<file path="src/rtl/timer_sched.sv">
// rtl/timer_sched.sv - round-robin shared prescaled delay timer
module timer_sched #(
    parameter int NREQ       = 4,
    parameter int CNT_WIDTH  = 32,
    parameter int PSCR_WIDTH = 20,
    parameter int OW         = (NREQ > 1) ? $clog2(NREQ) : 1
) (
    input  logic                      clk_i,
    input  logic                      rst_n_i,
    input  logic [PSCR_WIDTH-1:0]     pscr_i,
    input  logic [NREQ-1:0]           req_valid_i,
    input  logic [NREQ*CNT_WIDTH-1:0] req_dly_i,
    output logic [NREQ-1:0]           req_ready_o,
    input  logic                      abort_i,
    output logic [NREQ-1:0]           done_o,
    output logic [NREQ-1:0]           aborted_o,
    output logic                      busy_o,
    output logic [OW-1:0]             owner_o,
    output logic [CNT_WIDTH-1:0]      cnt_o
);

    typedef enum logic [1:0] {S_IDLE, S_RUN, S_DONE} state_t;

    state_t                 state_q, state_d;
    logic [OW-1:0]          ptr_q, ptr_nxt;
    logic [OW-1:0]          owner_q;
    logic [CNT_WIDTH-1:0]   cnt_q;
    logic [PSCR_WIDTH-1:0]  pscr_q;
    logic [PSCR_WIDTH-1:0]  pcnt_q;
    logic [NREQ-1:0]        aborted_q;
    logic [OW-1:0]          winner;
    logic                   found;
    logic                   accept;
    logic                   tick;
    logic [CNT_WIDTH-1:0]   dly_arr [NREQ];
    logic [NREQ-1:0]        owner_onehot;

    // Split the flat delay bus into one slice per requester
    for (genvar g = 0; g < NREQ; g++) begin : g_dly
        assign dly_arr[g] = req_dly_i[g*CNT_WIDTH +: CNT_WIDTH];
    end

    // Round-robin search starting at ptr; also the pointer value after a grant
    always_comb begin
        int idx;
        int nxt;
        found  = 1'b0;
        winner = '0;
        idx    = 0;
        for (int i = 0; i < NREQ; i++) begin
            idx = int'(ptr_q) + i;
            if (idx >= NREQ) idx = idx - NREQ;
            if (!found && req_valid_i[idx[OW-1:0]]) begin
                found  = 1'b1;
                winner = idx[OW-1:0];
            end
        end
        nxt = int'(winner) + 1;
        if (nxt >= NREQ) nxt = 0;
        ptr_nxt = nxt[OW-1:0];
    end

    assign accept       = (state_q == S_IDLE) && found;
    assign tick         = (state_q == S_RUN) && (pcnt_q == pscr_q);
    assign owner_onehot = NREQ'(1) << owner_q;

    // State register
    always_ff @(posedge clk_i or negedge rst_n_i) begin
        if (!rst_n_i) state_q <= S_IDLE;
        else          state_q <= state_d;
    end

    // Next-state logic; abort outranks the final tick
    always_comb begin
        state_d = state_q;
        case (state_q)
            S_IDLE: if (accept) state_d = (dly_arr[winner] == '0) ? S_DONE : S_RUN;
            S_RUN: begin
                if (abort_i)                              state_d = S_IDLE;
                else if (tick && cnt_q == CNT_WIDTH'(1))  state_d = S_DONE;
            end
            S_DONE:  state_d = S_IDLE;
            default: state_d = S_IDLE;
        endcase
    end

    // Output decode from state and latched owner
    always_comb begin
        req_ready_o = '0;
        done_o      = '0;
        busy_o      = (state_q != S_IDLE);
        if (accept)             req_ready_o = NREQ'(1) << winner;
        if (state_q == S_DONE)  done_o      = owner_onehot;
    end

    // Datapath: latch request on accept, prescale and count down while running
    always_ff @(posedge clk_i or negedge rst_n_i) begin
        if (!rst_n_i) begin
            ptr_q     <= '0;
            owner_q   <= '0;
            cnt_q     <= '0;
            pscr_q    <= '0;
            pcnt_q    <= '0;
            aborted_q <= '0;
        end else begin
            aborted_q <= '0;
            if (accept) begin
                ptr_q   <= ptr_nxt;
                owner_q <= winner;
                cnt_q   <= dly_arr[winner];
                pscr_q  <= pscr_i;
                pcnt_q  <= '0;
            end else if (state_q == S_RUN) begin
                if (abort_i) begin
                    cnt_q     <= '0;
                    aborted_q <= owner_onehot;
                end else if (tick) begin
                    cnt_q  <= cnt_q - 1'b1;
                    pcnt_q <= '0;
                end else begin
                    pcnt_q <= pcnt_q + 1'b1;
                end
            end
        end
    end

    assign aborted_o = aborted_q;
    assign owner_o   = owner_q;
    assign cnt_o     = cnt_q;

endmodule

</file>
<file path="config.mk">
export PLATFORM = ihp-sg13g2
export DESIGN_NAME = timer_sched
export DESIGN_NICKNAME = d
export VERILOG_FILES = /design/src/rtl/timer_sched.sv
export SDC_FILE = /design/constraint.sdc
export NUM_CORES = 1
export LEC_CHECK = 0
export BUFFER_PORTS_ARGS = -buffer_cell sg13g2_buf_2
export CAP_MARGIN = 30
export CORE_MARGIN = 20
export CORE_UTILIZATION = 34
export DETAILED_ROUTE_END_ITERATION = 6
export PLACE_DENSITY = 0.59
export SYNTH_ARGS = -nofsm -noshare
export SYNTH_HDL_FRONTEND = slang
export SYNTH_SLANG_ARGS = --single-unit
</file>
<file path="constraint.sdc">
create_clock -name clk_i -period 1.9 [get_ports clk_i]
set_input_delay 0.19 -clock clk_i [delete_from_list [all_inputs] [get_ports clk_i]]
set_output_delay 0.19 -clock clk_i [all_outputs]
set_load 0.03 [all_outputs]
</file>
* Word level (Yosys, flattened, before mapping)
Cells that the tools add are included.
** Word-level totals
- Bits in registers :: 82
- Bits of input ports :: 155
- Word-level logic and storage cells :: 96
** Cells by class
- Add/sub/neg operators :: 10
- Order comparisons :: 10
- Equality and inequality tests :: 7
- Shifts and indexed selects :: 2
- Multiplexer cells :: 42
- Bitwise logic cells :: 1
- Reduce and logical (&&, ||, !) cells :: 17
** Operators by type and width (count)
- 32-bit 2-to-1 mux :: 6
- 20-bit 2-to-1 mux :: 4
- 32-bit binary-select mux with 2-bit select :: 1
- 32-bit by 1-bit == test with 1-bit output, second input constant :: 1
- 32-bit zero test :: 1
- 32-bit by 1-bit subtractor with 32-bit output, second input constant :: 1
- 2-bit 2-to-1 mux :: 13
- 20-bit by 1-bit adder with 20-bit output, second input constant :: 1
- 20-bit == test :: 1
- 4-bit 2-to-1 mux :: 5
- 3-bit greater-or-equal comparator, second input constant :: 5
- 2-bit by 3-bit less-than comparator with 1-bit output, second input constant :: 4
- 1-bit binary-select mux with 2-bit select :: 4
- 1-bit 2-to-1 mux :: 8
- 1-bit by 2-bit << shifter with 4-bit output, first input constant :: 2
- 2-bit by 1-bit subtractor with 2-bit output, second input constant :: 4
- 2-bit by 1-bit adder with 3-bit output, second input constant :: 2
- 2-bit by 2-bit adder with 3-bit output, second input constant :: 2
- 1-bit logical AND :: 6
- 2-bit AND reduction :: 3
- 2-bit one-hot mux with 2 select lines :: 1
- 2-bit nonzero test :: 2
- 2-bit by 3-bit greater-or-equal comparator with 1-bit output, second input constant :: 1
- 1-bit zero test :: 3
- 8 further kinds :: 8

* Longest topological paths before layout
Gate-level depths: netlist (run 1).
- Word-level depth :: 22
- Depth in mapped cells :: 11
- Mapped depth without buffers :: 8

* Least setup slack after synthesis (run 1)
Ideal clock, no wire load.
- Path kind :: register -> register
- Start point :: register ptr_q[1]
- End point :: register state_q[1]
- Setup time :: 0.118 ns
- Arrival time :: 1.715 ns
- Required time :: 1.782 ns
- Slack :: 0.067 ns
- Stages on the path, launching flop included :: 10
- Buffers on the path :: 2
- Clock period less this slack :: 1.833 ns
- Path through :: dfrbpq_1 > mux2_1 > a221oi_1 > buf_2 > buf_1 > mux4_1 > nor4_1 > nand4_1 > nor2_1 > a21o_1
** On the way
- Longest elaborated chain between the ends :: 22
** RTL lines
- start: declaration :: line 25 : logic [OW-1:0] ptr_q, ptr_nxt;
- start signal: assignment :: line 108 : ptr_q <= ptr_nxt;
- parallel branches: the longest is 22 deep, another holds 2-bit by 1-bit adder with 3-bit output
- end signal: assignment :: line 70 : else state_q <= state_d;
- end: declaration :: line 24 : state_t state_q, state_d;
Several ways; the timed one is not identified. The select of a mux whose other input is x is not followed.
A chain may end at the register's enable or synchronous reset.

* Worst setup path after layout (run 1)
Ends and elaborated chain as after synthesis.

==> flow_summary_export.csv, run 1 <==
group,metric,value,unit
outcome,status,"finished with violations",
outcome,failed_checks,"max-fanout violations",
cts,insertion_delay,300,ps
drt,drtIter0Drc,217,
synthesis,synth_top_area_cell,"dfrbpq_1",
synthesis,ys_warn_count,1,
synthesis,ys_top_cells_by_area,"dfrbpq_1 42%, mux4_1 13%, o21ai_1 7.7%, nor2_1 4.1%, mux2_1 4.1%",
synthesis,synth.distinct_cells,31,
cts,ctsRootBufferMaster,"buf_8",
timing,slew_headroom,0.8560,
drt,dr.pass1.iters,4,
placed_design,globalplace.congestion,0.7017,
drt,drtAntennaViolNets,0,
synthesis,seq_area_frac_synth,0.4168,
cts,cts_tree,"done",
die,fp.dieW,208.4,um
power,p_per_area,691.7,nW/um^2
power,p_seq_frac,0.390,
die,core-area,27310,um^2
power,p_sw_frac,0.3148,
timing,tightest_slew,361.0,ps
cts,clockBufferDepth,2,
cts,h-tree-depth,4,
critical_path,crit_path_end_kind,"flop",
job,drv_cap,0,
synthesis,avgSynthCellArea,17.34,um^2
die,nWellTaps,0,
global_routing,track_usage,0.08547,
die,dieArea,43420,um^2
layout,fill_cells,1572,
global_routing,grt_pass1_wl,40.90,mm
die,start_util,0.3530,
timing,rsz0062_at_grt,"true",
cts,path_clk_slew,30,ps
timing,fin_setup_tns,0,ps
drt,drt-metal2-wl,13.76,mm
global_routing,grt_max_degree,17,
synthesis,synth-seq-cells,82,
synthesis,synth_fp_nets,711,
timing,skew,6.285,ps
timing,drv_fanout,1,
layout,n_antenna_cell,0,
placed_design,dp_hpwl,23.43,mm
timing,fmax,0.5506,GHz
synthesis,syn_area,9640,um^2
critical_path,required,2080,ps
critical_path,crit_type,"reg -> reg",
timing,period_needed,1816,ps
synthesis,netlist_instances,556,
synthesis,synthFlopType,"dfrbpq_1",
layout,area_growth,34.59,%
power,combPwrFrac,0.402,
hold_path,whs_path_depth,2,
global_routing,overflow,0,
timing,holdWs,82.63,ps
timing,hold_violations,0,
critical_path,r2r_cells,9,
placed_design,numPortBuffers,201,
layout,fin_nets,991,
drt,drc_errors,0,
die,fp.dieH,208.4,um
drt,dr_total_vias,5432,
die,ios,202,
critical_path,crit_path_start_kind,"flop",
drt,wl_metal3,13.43,mm
timing,setup_viol,0,
die,rows,43,
global_routing,grt_pass1_vias,5668,
timing,drv_slew,0,
drt,via_per_inst,6.406,
timing,fin_crit_sh,0.9558,
power,p_leak,990.3,nW
cts,numCtsBuffers,17,
critical_path,critPathMaxFanout,6,
drt,wl_per_cell,33.11,um
hold_path,worst_hold_path_type,"in -> reg",
layout,layout-drive-gt1-share,0.3149,
global_routing,antenna_found_initial,0,
cts,cts_sinks,82,
power,vdd_drop_max,0.009583,V
synthesis,yosysTopAreaCellShare,0.4168,
drt,wl,28.08,mm
power,switching_power,0.002825,W
cts,holdBufCountCts,0,
power,pwr-share-clk,0.208,
power,cell_internal_pwr,0.006148,W
critical_path,cp_data_arrival_time,2000,ps
drt,route.metal4.wl,877,um
cell families (layout without fill, tap and decap cells):
| logic type | count (synthesis) | after routing | synth area share |
|---|---|---|---|
| buffers and inverters | 61 | 353 | 0.05647 |
| flip-flops | 82 | 82 | 0.4168 |
| AO/OA/AOI/OAI | 154 | 154 | 0.1584 |
| XOR/XNOR | 21 | 21 | 0.03162 |
| AND/OR/NAND/NOR | 184 | 184 | 0.1688 |
| multiplexers | 54 | 54 | 0.1679 |
placed cells by master, fill, tap and decap left out, types with 6 or more instances in the layout:
| cell type | count |
|---|---|
| a21o_1 | 18 |
| a21oi_1 | 22 |
| a22oi_1 | 28 |
| buf_1 | 80 |
| buf_16 | 20 |
| buf_2 | 218 |
| dfrbpq_1 | 79 |
| inv_1 | 27 |
| mux2_1 | 22 |
| mux4_1 | 32 |
| nand2_1 | 30 |
| nand2b_1 | 6 |
| nand3_1 | 10 |
| nand4_1 | 11 |
| nor2_1 | 54 |
| nor3_1 | 30 |
| nor4_1 | 9 |
| nor4_2 | 12 |
| o21ai_1 | 82 |
| xnor2_1 | 13 |
| xor2_1 | 8 |
critical path: stages, from the launching register on:
cell and delay (ps):
dfrbpq_2 190, mux2_1 160, a221oi_1 170, buf_2 170, buf_2 140, mux4_1 310
nor4_2 170, nand4_1 160, nor2_2 110, a21o_1 120
power groups by stage:
stage               clock (W)  combinational (W)  sequential [W]
finish                0.00186            0.00361         0.00350
global route          0.00198            0.00389         0.00356
CTS                   0.00190            0.00349         0.00349
detailed placement          0            0.00347         0.00351
global placement            0            0.00342         0.00350
floorplan                   0            0.00209         0.00367
flip-flops by register name, indices dropped and copies added (netlist names):
register	flops
cnt_o	32
pscr_q	20
pcnt_q	20
ptr_q	2
state_q	2
owner_o	2
aborted_o	4
Yosys cell counts (3+ instances only):
| cell | instances |
|---|---|
| a21o_1 | 19 |
| a21oi_1 | 23 |
| a22oi_1 | 28 |
| and2_1 | 3 |
| buf_1 | 30 |
| buf_2 | 6 |
| buf_4 | 7 |
| buf_8 | 4 |
| dfrbpq_1 | 82 |
| inv_1 | 14 |
| mux2_1 | 22 |
| mux4_1 | 32 |
| nand2_1 | 31 |
| nand2b_1 | 6 |
| nand3_1 | 10 |
| nand4_1 | 11 |
| nor2_1 | 55 |
| nor2b_1 | 5 |
| nor3_1 | 30 |
| nor4_1 | 18 |
| nor4_2 | 3 |
| o21ai_1 | 82 |
| or2_1 | 5 |
| xnor2_1 | 13 |
| xor2_1 | 8 |
final timing paths:
check | from | endpoint | slack (ps)
setup / recovery | ptr_q[1] | state_q[1] | 80
hold / removal | pscr_i[9] | pscr_q[9] | 80
setup reg to reg | ptr_q[1] | state_q[1] | 80
max in group asynchronous | rst_n_i | pscr_q[5] | 1260
min in group asynchronous | rst_n_i | cnt_o[6] | 100
hold reg to reg | cnt_o[11] | cnt_o[11] | 320
routing by layer:
metal   vias to the layer above  share of wire  global-route usage
Metal1                     2724              -                   -
Metal2                     2553           0.49              0.1968
Metal3                      155           0.48              0.1485
Metal4                        0          0.031            0.001344
Metal5                        -              0                   0
final cells by class:
cell class | instances | area [um^2] | area share
clock inverter | 14 | 76.20 | 0.005873
timing repair buffer | 308 | 2854 | 0.2200
sequential | 82 | 4023 | 0.3100
clock buffer | 17 | 749.3 | 0.05775
multi-input combinational | 413 | 5191 | 0.4001
inverter | 14 | 81.65 | 0.006293
metrics by stage:
stage               area [um^2]  worst slack [ps]  cells  power [W]  utilization
finish                    12970             83.96    848   0.008974       0.4752
global route              12970            -37.31    848   0.009428       0.4752
CTS                       12740             1.006    840   0.008880       0.4665
detailed placement        11890            -45.49    809   0.006977       0.4353
global placement          11890            -23.18    809   0.006916       0.4353
floorplan                  9640             67.22    556   0.005764            -
timing repair:
action | in CTS | in global routing
pin swaps | 0 | 12
endpoints found under the setup margin | 1 | 7
setup buffers | 0 | 8
gates resized for setup | 3 | 22
(Power assumes the default switching activity.)
==> run 2, diff against run 1 <==
--- a/config.mk
+++ b/config.mk
@@ -8,9 +8,9 @@
 export BUFFER_PORTS_ARGS = -buffer_cell sg13g2_buf_2
 export CAP_MARGIN = 30
 export CORE_MARGIN = 20
-export CORE_UTILIZATION = 34
+export CORE_UTILIZATION = 39
 export DETAILED_ROUTE_END_ITERATION = 6
-export PLACE_DENSITY = 0.59
+export PLACE_DENSITY = 0.66
 export SYNTH_ARGS = -nofsm -noshare
 export SYNTH_HDL_FRONTEND = slang
 export SYNTH_SLANG_ARGS = --single-unit
==> run 2 against run 1 <==
  * Clock skew up 1.5 ps
  * Critical endpoint unchanged
  * Critical path depth up 2
  * Clock power about the same
  * Combinational power down 2%
  * Total power down 0.54%
  * The flow still finishes with violations (max-fanout violations)
  * Register-to-register slack better by 40 ps
==> flow_summary_export.csv, run 2 (synthesis results as in run 1) <==
group,metric,value,unit
cts,cts_sinks,82,
timing,hold_violations,0,
drt,top_layer,"Metal4",
cts,clockBufferDepth,2,
layout,area_growth,34.07,%
global_routing,track_usage,0.09493,
critical_path,crit_path_cell_trace,"inv_2, mux2_1, a221oi_1, buf_8, buf_2, buf_8, mux4_1, nor4_2, nand4_1, nor2_2, a21o_1",
critical_path,cp_common_cell,"buf_8",
critical_path,cp_slowest_cell,"mux4_1",
global_routing,antenna_found_initial,0,
critical_path,crit_path_end_kind,"flop",
global_routing,overflow,0,
hold_path,worst_hold_path_type,"in -> reg",
die,fp.dieH,197.2,um
cts,ctsRootBufferMaster,"buf_8",
global_routing,grt_max_degree,17,
timing,slew_headroom,0.8568,
cts,insertion_delay,300,ps
timing,skew,7.793,ps
drt,route.metal4.wl,1.209,mm
layout,layout_commonest_cell,"buf_2",
timing,setup_viol,0,
layout,largest_register_ffs,32,
layout,fin_nets,992,
placed_design,globalplace.congestion,0.6920,
cts,holdBufCountCts,0,
power,p_leak,761.9,nW
die,ios,202,
drt,drt-metal2-wl,12.95,mm
critical_path,cp_data_arrival_time,1950,ps
drt,dr_total_vias,5463,
critical_path,crit_type,"reg -> reg",
die,rows,40,
critical_path,crit_path_start_kind,"flop",
timing,holdWs,81.63,ps
cts,numCtsBuffers,17,
placed_design,dp_hpwl,23.31,mm
timing,period_needed,1778,ps
drt,drtAntennaViolNets,0,
timing,fin_crit_sh,0.9359,
die,start_util,0.4062,
die,nWellTaps,0,
die,core-area,23730,um^2
critical_path,max_stage_delay,240,ps
job,drv_cap,0,
outcome,failed_checks,"max-fanout violations",
drt,dr.pass1.iters,4,
outcome,status,"finished with violations",
die,fp.dieW,197.2,um
critical_path,required,2080,ps
drt,wl,27.95,mm
timing,fmax,0.5624,GHz
critical_path,critical_path.top_delay_family,"simple AND/OR/NAND/NOR gates",
layout,n_antenna_cell,0,
critical_path,crit_buf_inv,4,
drt,via_per_inst,6.435,
layout,layout-drive-gt1-share,0.3062,
timing,tightest_slew,359.1,ps
die,dieArea,38900,um^2
placed_design,numPortBuffers,201,
layout,fill_cells,1333,
cts,cts_tree,"done",
cts,path_clk_slew,30,ps
timing,drv_slew,0,
global_routing,grt_pass1_wl,41.85,mm
power,p_per_area,690.7,nW/um^2
layout,layout_common_cells,"214 x buf_2, 83 x buf_1, 82 x o21ai_1, 79 x dfrbpq_1, 54 x nor2_1",
drt,drtIter0Drc,317,
global_routing,grt_pass1_vias,5780,
power,p_total,0.008926,W
drt,wl_metal3,13.79,mm
cts,h-tree-depth,4,
power,vdd_drop_max,0.01625,V
timing,drv_fanout,1,
drt,drc_errors,0,
drt,wl_per_cell,32.92,um
critical_path,critPathMaxFanout,8,
critical_path,ff2ff_setup_slack,120,ps
-- run 2: changes by cell type in the layout (fill, tap and decap cells not counted), moves of 3 or more --
cell	before	now
buf_1	80	83
buf_16	20	17
buf_2	218	214
buf_8	4	11
-- run 2: power breakdown --
part | switching (W) | total (W) | internal (W)
clock | 0.000587 | 0.00187 | 0.00128
combinational | 0.00186 | 0.00355 | 0.00169
sequential | 0.000361 | 0.00351 | 0.00314
total | 0.00281 | 0.00893 | 0.00612
-- run 2: final cells by class --
class / instances / area, um^2 / area share
repair buffers: 309 / 2840 / 0.2197
clock inverters: 14 / 76.20 / 0.005896
flip-flops and latches: 82 / 4023 / 0.3112
inverters: 14 / 78.02 / 0.006037
clock buffers: 17 / 749.3 / 0.05798
multi-input cells: 413 / 5158 / 0.3991
-- run 2: metal layers --
layer | vias up | track usage
Metal1 | 2729 | -
Metal4 | 0 | 0.002511
Metal3 | 148 | 0.1635
Metal2 | 2586 | 0.2199
Metal5 | - | 0
-- run 2: final timing paths --
check	startpoint	endpoint	cells past startpoint
min in group asynchronous	rst_n_i	pcnt_q[4]	1
worst max register to register	ptr_q[0]	state_q[1]	11
worst min register to register	cnt_o[28]	cnt_o[28]	2
worst max-delay path	ptr_q[0]	state_q[1]	11
worst min-delay path	pscr_i[3]	pscr_q[3]	2
max in group asynchronous	rst_n_i	pscr_q[16]	4
-- run 2: timing repair --
item	in CTS	in global routing
setup buffers	1	8
setup endpoints to repair	1	10
pin swaps	2	12
hold endpoints to repair	0	0
gates resized for setup	3	18
-- run 2: worst reg2reg max path, stage delays in order, from the launching register on --
cell	delay, ps
dfrbpq_2	200
inv_2	40
mux2_1	120
a221oi_1	200
buf_8	160
buf_2	90
buf_8	70
mux4_1	240
nor4_2	170
nand4_1	140
nor2_2	100
a21o_1	120
-- run 2: stage by stage --
step / cells / area [um^2] / setup TNS [ps] / setup slack (ps) / util
6_report: 849 / 12920 / 0 / 121.9 / 0.5446
5_1_grt: 849 / 12920 / -14.40 / -14.40 / 0.5446
4_1_cts: 841 / 12740 / 0 / 0.6628 / 0.5367
3_5_place_dp: 809 / 11880 / -26.75 / -26.75 / 0.5008
3_3_place_gp: 808 / 11880 / 0 / 34.68 / 0.5005
2_1_floorplan: 556 / 9640 / 0 / 67.22 / -
==> run 3, diff against run 2 <==
--- a/config.mk
+++ b/config.mk
@@ -10,7 +10,8 @@
 export CORE_MARGIN = 20
 export CORE_UTILIZATION = 39
 export DETAILED_ROUTE_END_ITERATION = 6
-export PLACE_DENSITY = 0.66
+export PLACE_DENSITY = 0.64
+export SLEW_MARGIN = 20
 export SYNTH_ARGS = -nofsm -noshare
 export SYNTH_HDL_FRONTEND = slang
 export SYNTH_SLANG_ARGS = --single-unit
==> constraint.sdc (replaced) <==
create_clock -name clk_i -period 1.8 [get_ports clk_i]
set_input_delay 0.18 -clock clk_i [delete_from_list [all_inputs] [get_ports clk_i]]
set_output_delay 0.18 -clock clk_i [all_outputs]
set_load 0.03 [all_outputs]
==> run 3 against run 2 <==
  * Critical path type unchanged
  * Global-route usage is 0.075 points higher
  * Wire length about the same
  * The run still ends with max-fanout violations unresolved
  * Largest power group unchanged
  * Design area is 1.7% higher
  * Sequential cell count is the same
  * Total power rose by 7.2%
  * Via count rose by 1.8%
  * Sequential share of layout area decreased by 0.55 points
  * Clock skew down 0.58 ps
  * Die area unchanged
  * Final cell count increased by 2.4%
  * Critical endpoint unchanged
  * Critical path depth down 1
  * Sequential power increased by 5%
==> flow_summary_export.csv, run 3 (synthesis results as in run 1) <==
group,metric,value,unit
outcome,status,"finished with violations",
outcome,failed_checks,"max-fanout violations",
die,fp.dieH,197.2,um
critical_path,crit_path_end_kind,"flop",
job,drv_cap,0,
critical_path,crit_type,"reg -> reg",
cts,insertion_delay,300,ps
cts,numCtsBuffers,17,
drt,dr.pass1.iters,4,
die,rows,40,
critical_path,cp_data_arrival_time,1980,ps
cts,ctsRootBufferMaster,"buf_8",
die,core-area,23730,um^2
drt,top_layer,"Metal4",
drt,dr_total_vias,5560,
layout,fin_nets,1012,
cts,path_clk_slew,30,ps
die,nWellTaps,0,
power,vdd_drop_max,0.01674,V
timing,hold_violations,0,
timing,drv_slew,0,
critical_path,timing.rr.start,"ptr_q[1]",
layout,n_antenna_cell,0,
drt,wl,27.94,mm
drt,via_per_inst,6.398,
hold_path,hp-start,"pscr_i[13]",
timing,setup_viol,0,
critical_path,cp-startpoint,"ptr_q[1]",
placed_design,dp_hpwl,23.43,mm
timing,fmax,0.5557,GHz
timing,tightest_slew,281.8,ps
global_routing,track_usage,0.09568,
power,combPwrFrac,0.408,
drt,route.metal4.wl,757,um
critical_path,required,1980,ps
die,ios,202,
power,switching_power,0.003006,W
global_routing,antenna_found_initial,0,
power,cell_internal_pwr,0.006561,W
timing,rsz0062_at_grt,"true",
global_routing,grt_pass1_vias,5869,
layout,area_growth,36.40,%
placed_design,globalplace.congestion,0.6663,
critical_path,max_stage_delay,240,ps
placed_design,numPortBuffers,201,
layout,layout_commonest_cell,"buf_2",
die,dieArea,38900,um^2
critical_path,rr_endpoint,"state_q[1]",
drt,drt-metal2-wl,13.99,mm
critical_path,crit_path_cell_trace,"mux2_1, a221oi_1, buf_8, buf_16, buf_16, mux4_1, nor4_2, nand4_1, nor2_2, a21o_1",
drt,wl_metal3,13.19,mm
global_routing,grt_max_degree,17,
timing,skew,7.213,ps
timing,period_needed,1799,ps
layout,layout_common_cells,"212 x buf_2, 102 x buf_1, 82 x o21ai_1, 80 x dfrbpq_1, 54 x nor2_1",
critical_path,ff2ff_setup_slack,0.5,ps
critical_path,cp_common_cell,"buf_16",
die,start_util,0.4062,
global_routing,overflow,0,
cts,cts_sinks,82,
global_routing,grt_pass1_wl,42.21,mm
layout,largest_register_ffs,32,
drt,drc_errors,0,
hold_path,min_to,"pscr_q[13]",
power,p_leak,755.2,nW
die,fp.dieW,197.2,um
power,pwr-share-clk,0.205,
cts,clockBufferDepth,2,
critical_path,r2r_cells,10,
cts,cts_tree,"done",
placed_design,dp_cells,829,
critical_path,cp_slowest_cell,"mux4_1",
drt,wl_per_cell,32.16,um
timing,drv_fanout,1,
drt,drtIter0Drc,368,
hold_path,whs_path_depth,2,
cts,h-tree-depth,4,
cts,holdBufCountCts,0,
power,p_seq_frac,0.386,
power,p_per_area,727.7,nW/um^2
power,p_sw_frac,0.3142,
timing,fin_crit_sh,0.9997,
hold_path,worst_hold_path_type,"in -> reg",
critical_path,crit_path_start_kind,"flop",
timing,slew_headroom,0.8876,
drt,drtAntennaViolNets,0,
layout,final_cells,869,
layout,layout-drive-gt1-share,0.3003,
critical_path,critPathMaxFanout,8,
layout,fill_cells,1301,
timing,holdWs,66.50,ps
run 3: cell types whose count changed in the layout (fill, tap and decap cells not counted), moves of 2 or more:
cell,delta
buf_16,+3
buf_4,+3
buf_8,-3
buf_1,+19
buf_2,-2
run 3: worst max-delay path: cells and delay by family (launching register included):
kind            cells  cell delay, ps
simple gates        3             410
mux                 2             390
compound gates      2             350
buf+inv             3             340
flops               1             190
run 3: through the flow:
step / instance area (um^2) / power [W] / setup TNS (ps) / util / setup WS [ps]
after global placement: 12080 / 0.007366 / -76.05 / 0.5089 / -64.02
after floorplan: 9653 / 0.006091 / 0 / - / 29.82
after CTS: 13090 / 0.009547 / -46.62 / 0.5515 / -46.62
after global routing: 13150 / 0.01002 / -185.5 / 0.5541 / -123.2
final: 13150 / 0.009568 / 0 / 0.5541 / 0.5396
after detailed placement: 12080 / 0.007448 / -272.0 / 0.5089 / -156.7
run 3: area by class of cell:
type / count / area [um^2] / share of cell area
Clock buffer: 17 / 749.3 / 0.05699
Clock inverter: 14 / 76.20 / 0.005795
Multi-Input combinational cell: 413 / 5157 / 0.3922
Inverter: 14 / 78.02 / 0.005933
Timing Repair Buffer: 329 / 3068 / 0.2333
Sequential cell: 82 / 4021 / 0.3058
run 3: metal layers:
layer   GRT usage  vias up
Metal2     0.2287     2646
Metal1          -     2776
Metal3     0.1597      138
Metal5          0        -
Metal4   0.001940        0
run 3: worst max-delay path by stage:
stage / to / cells past startpoint
after floorplan: state_q[1] / 9
after global placement: state_q[1] / 11
after detailed placement: state_q[1] / 11
after CTS: state_q[1] / 10
after global routing: state_q[1] / 12
final: state_q[1] / 10
run 3: power groups by stage:
stage	Clock [W]	Sequential (W)	Combinational, W
floorplan	0	0.00387	0.00222
global placement	0	0.00369	0.00367
detailed placement	0	0.00371	0.00374
CTS	0.00199	0.00369	0.00387
global route	0.00206	0.00376	0.00420
finish	0.00197	0.00370	0.00390
run 3: repair_timing:
item | CTS | global route
endpoints found under the hold margin | 0 | 0
setup endpoints to repair | 4 | 11
setup buffers | 6 | 3
gates cloned | 0 | 0
resized for setup | 13 | 6
pin swaps | 6 | 7
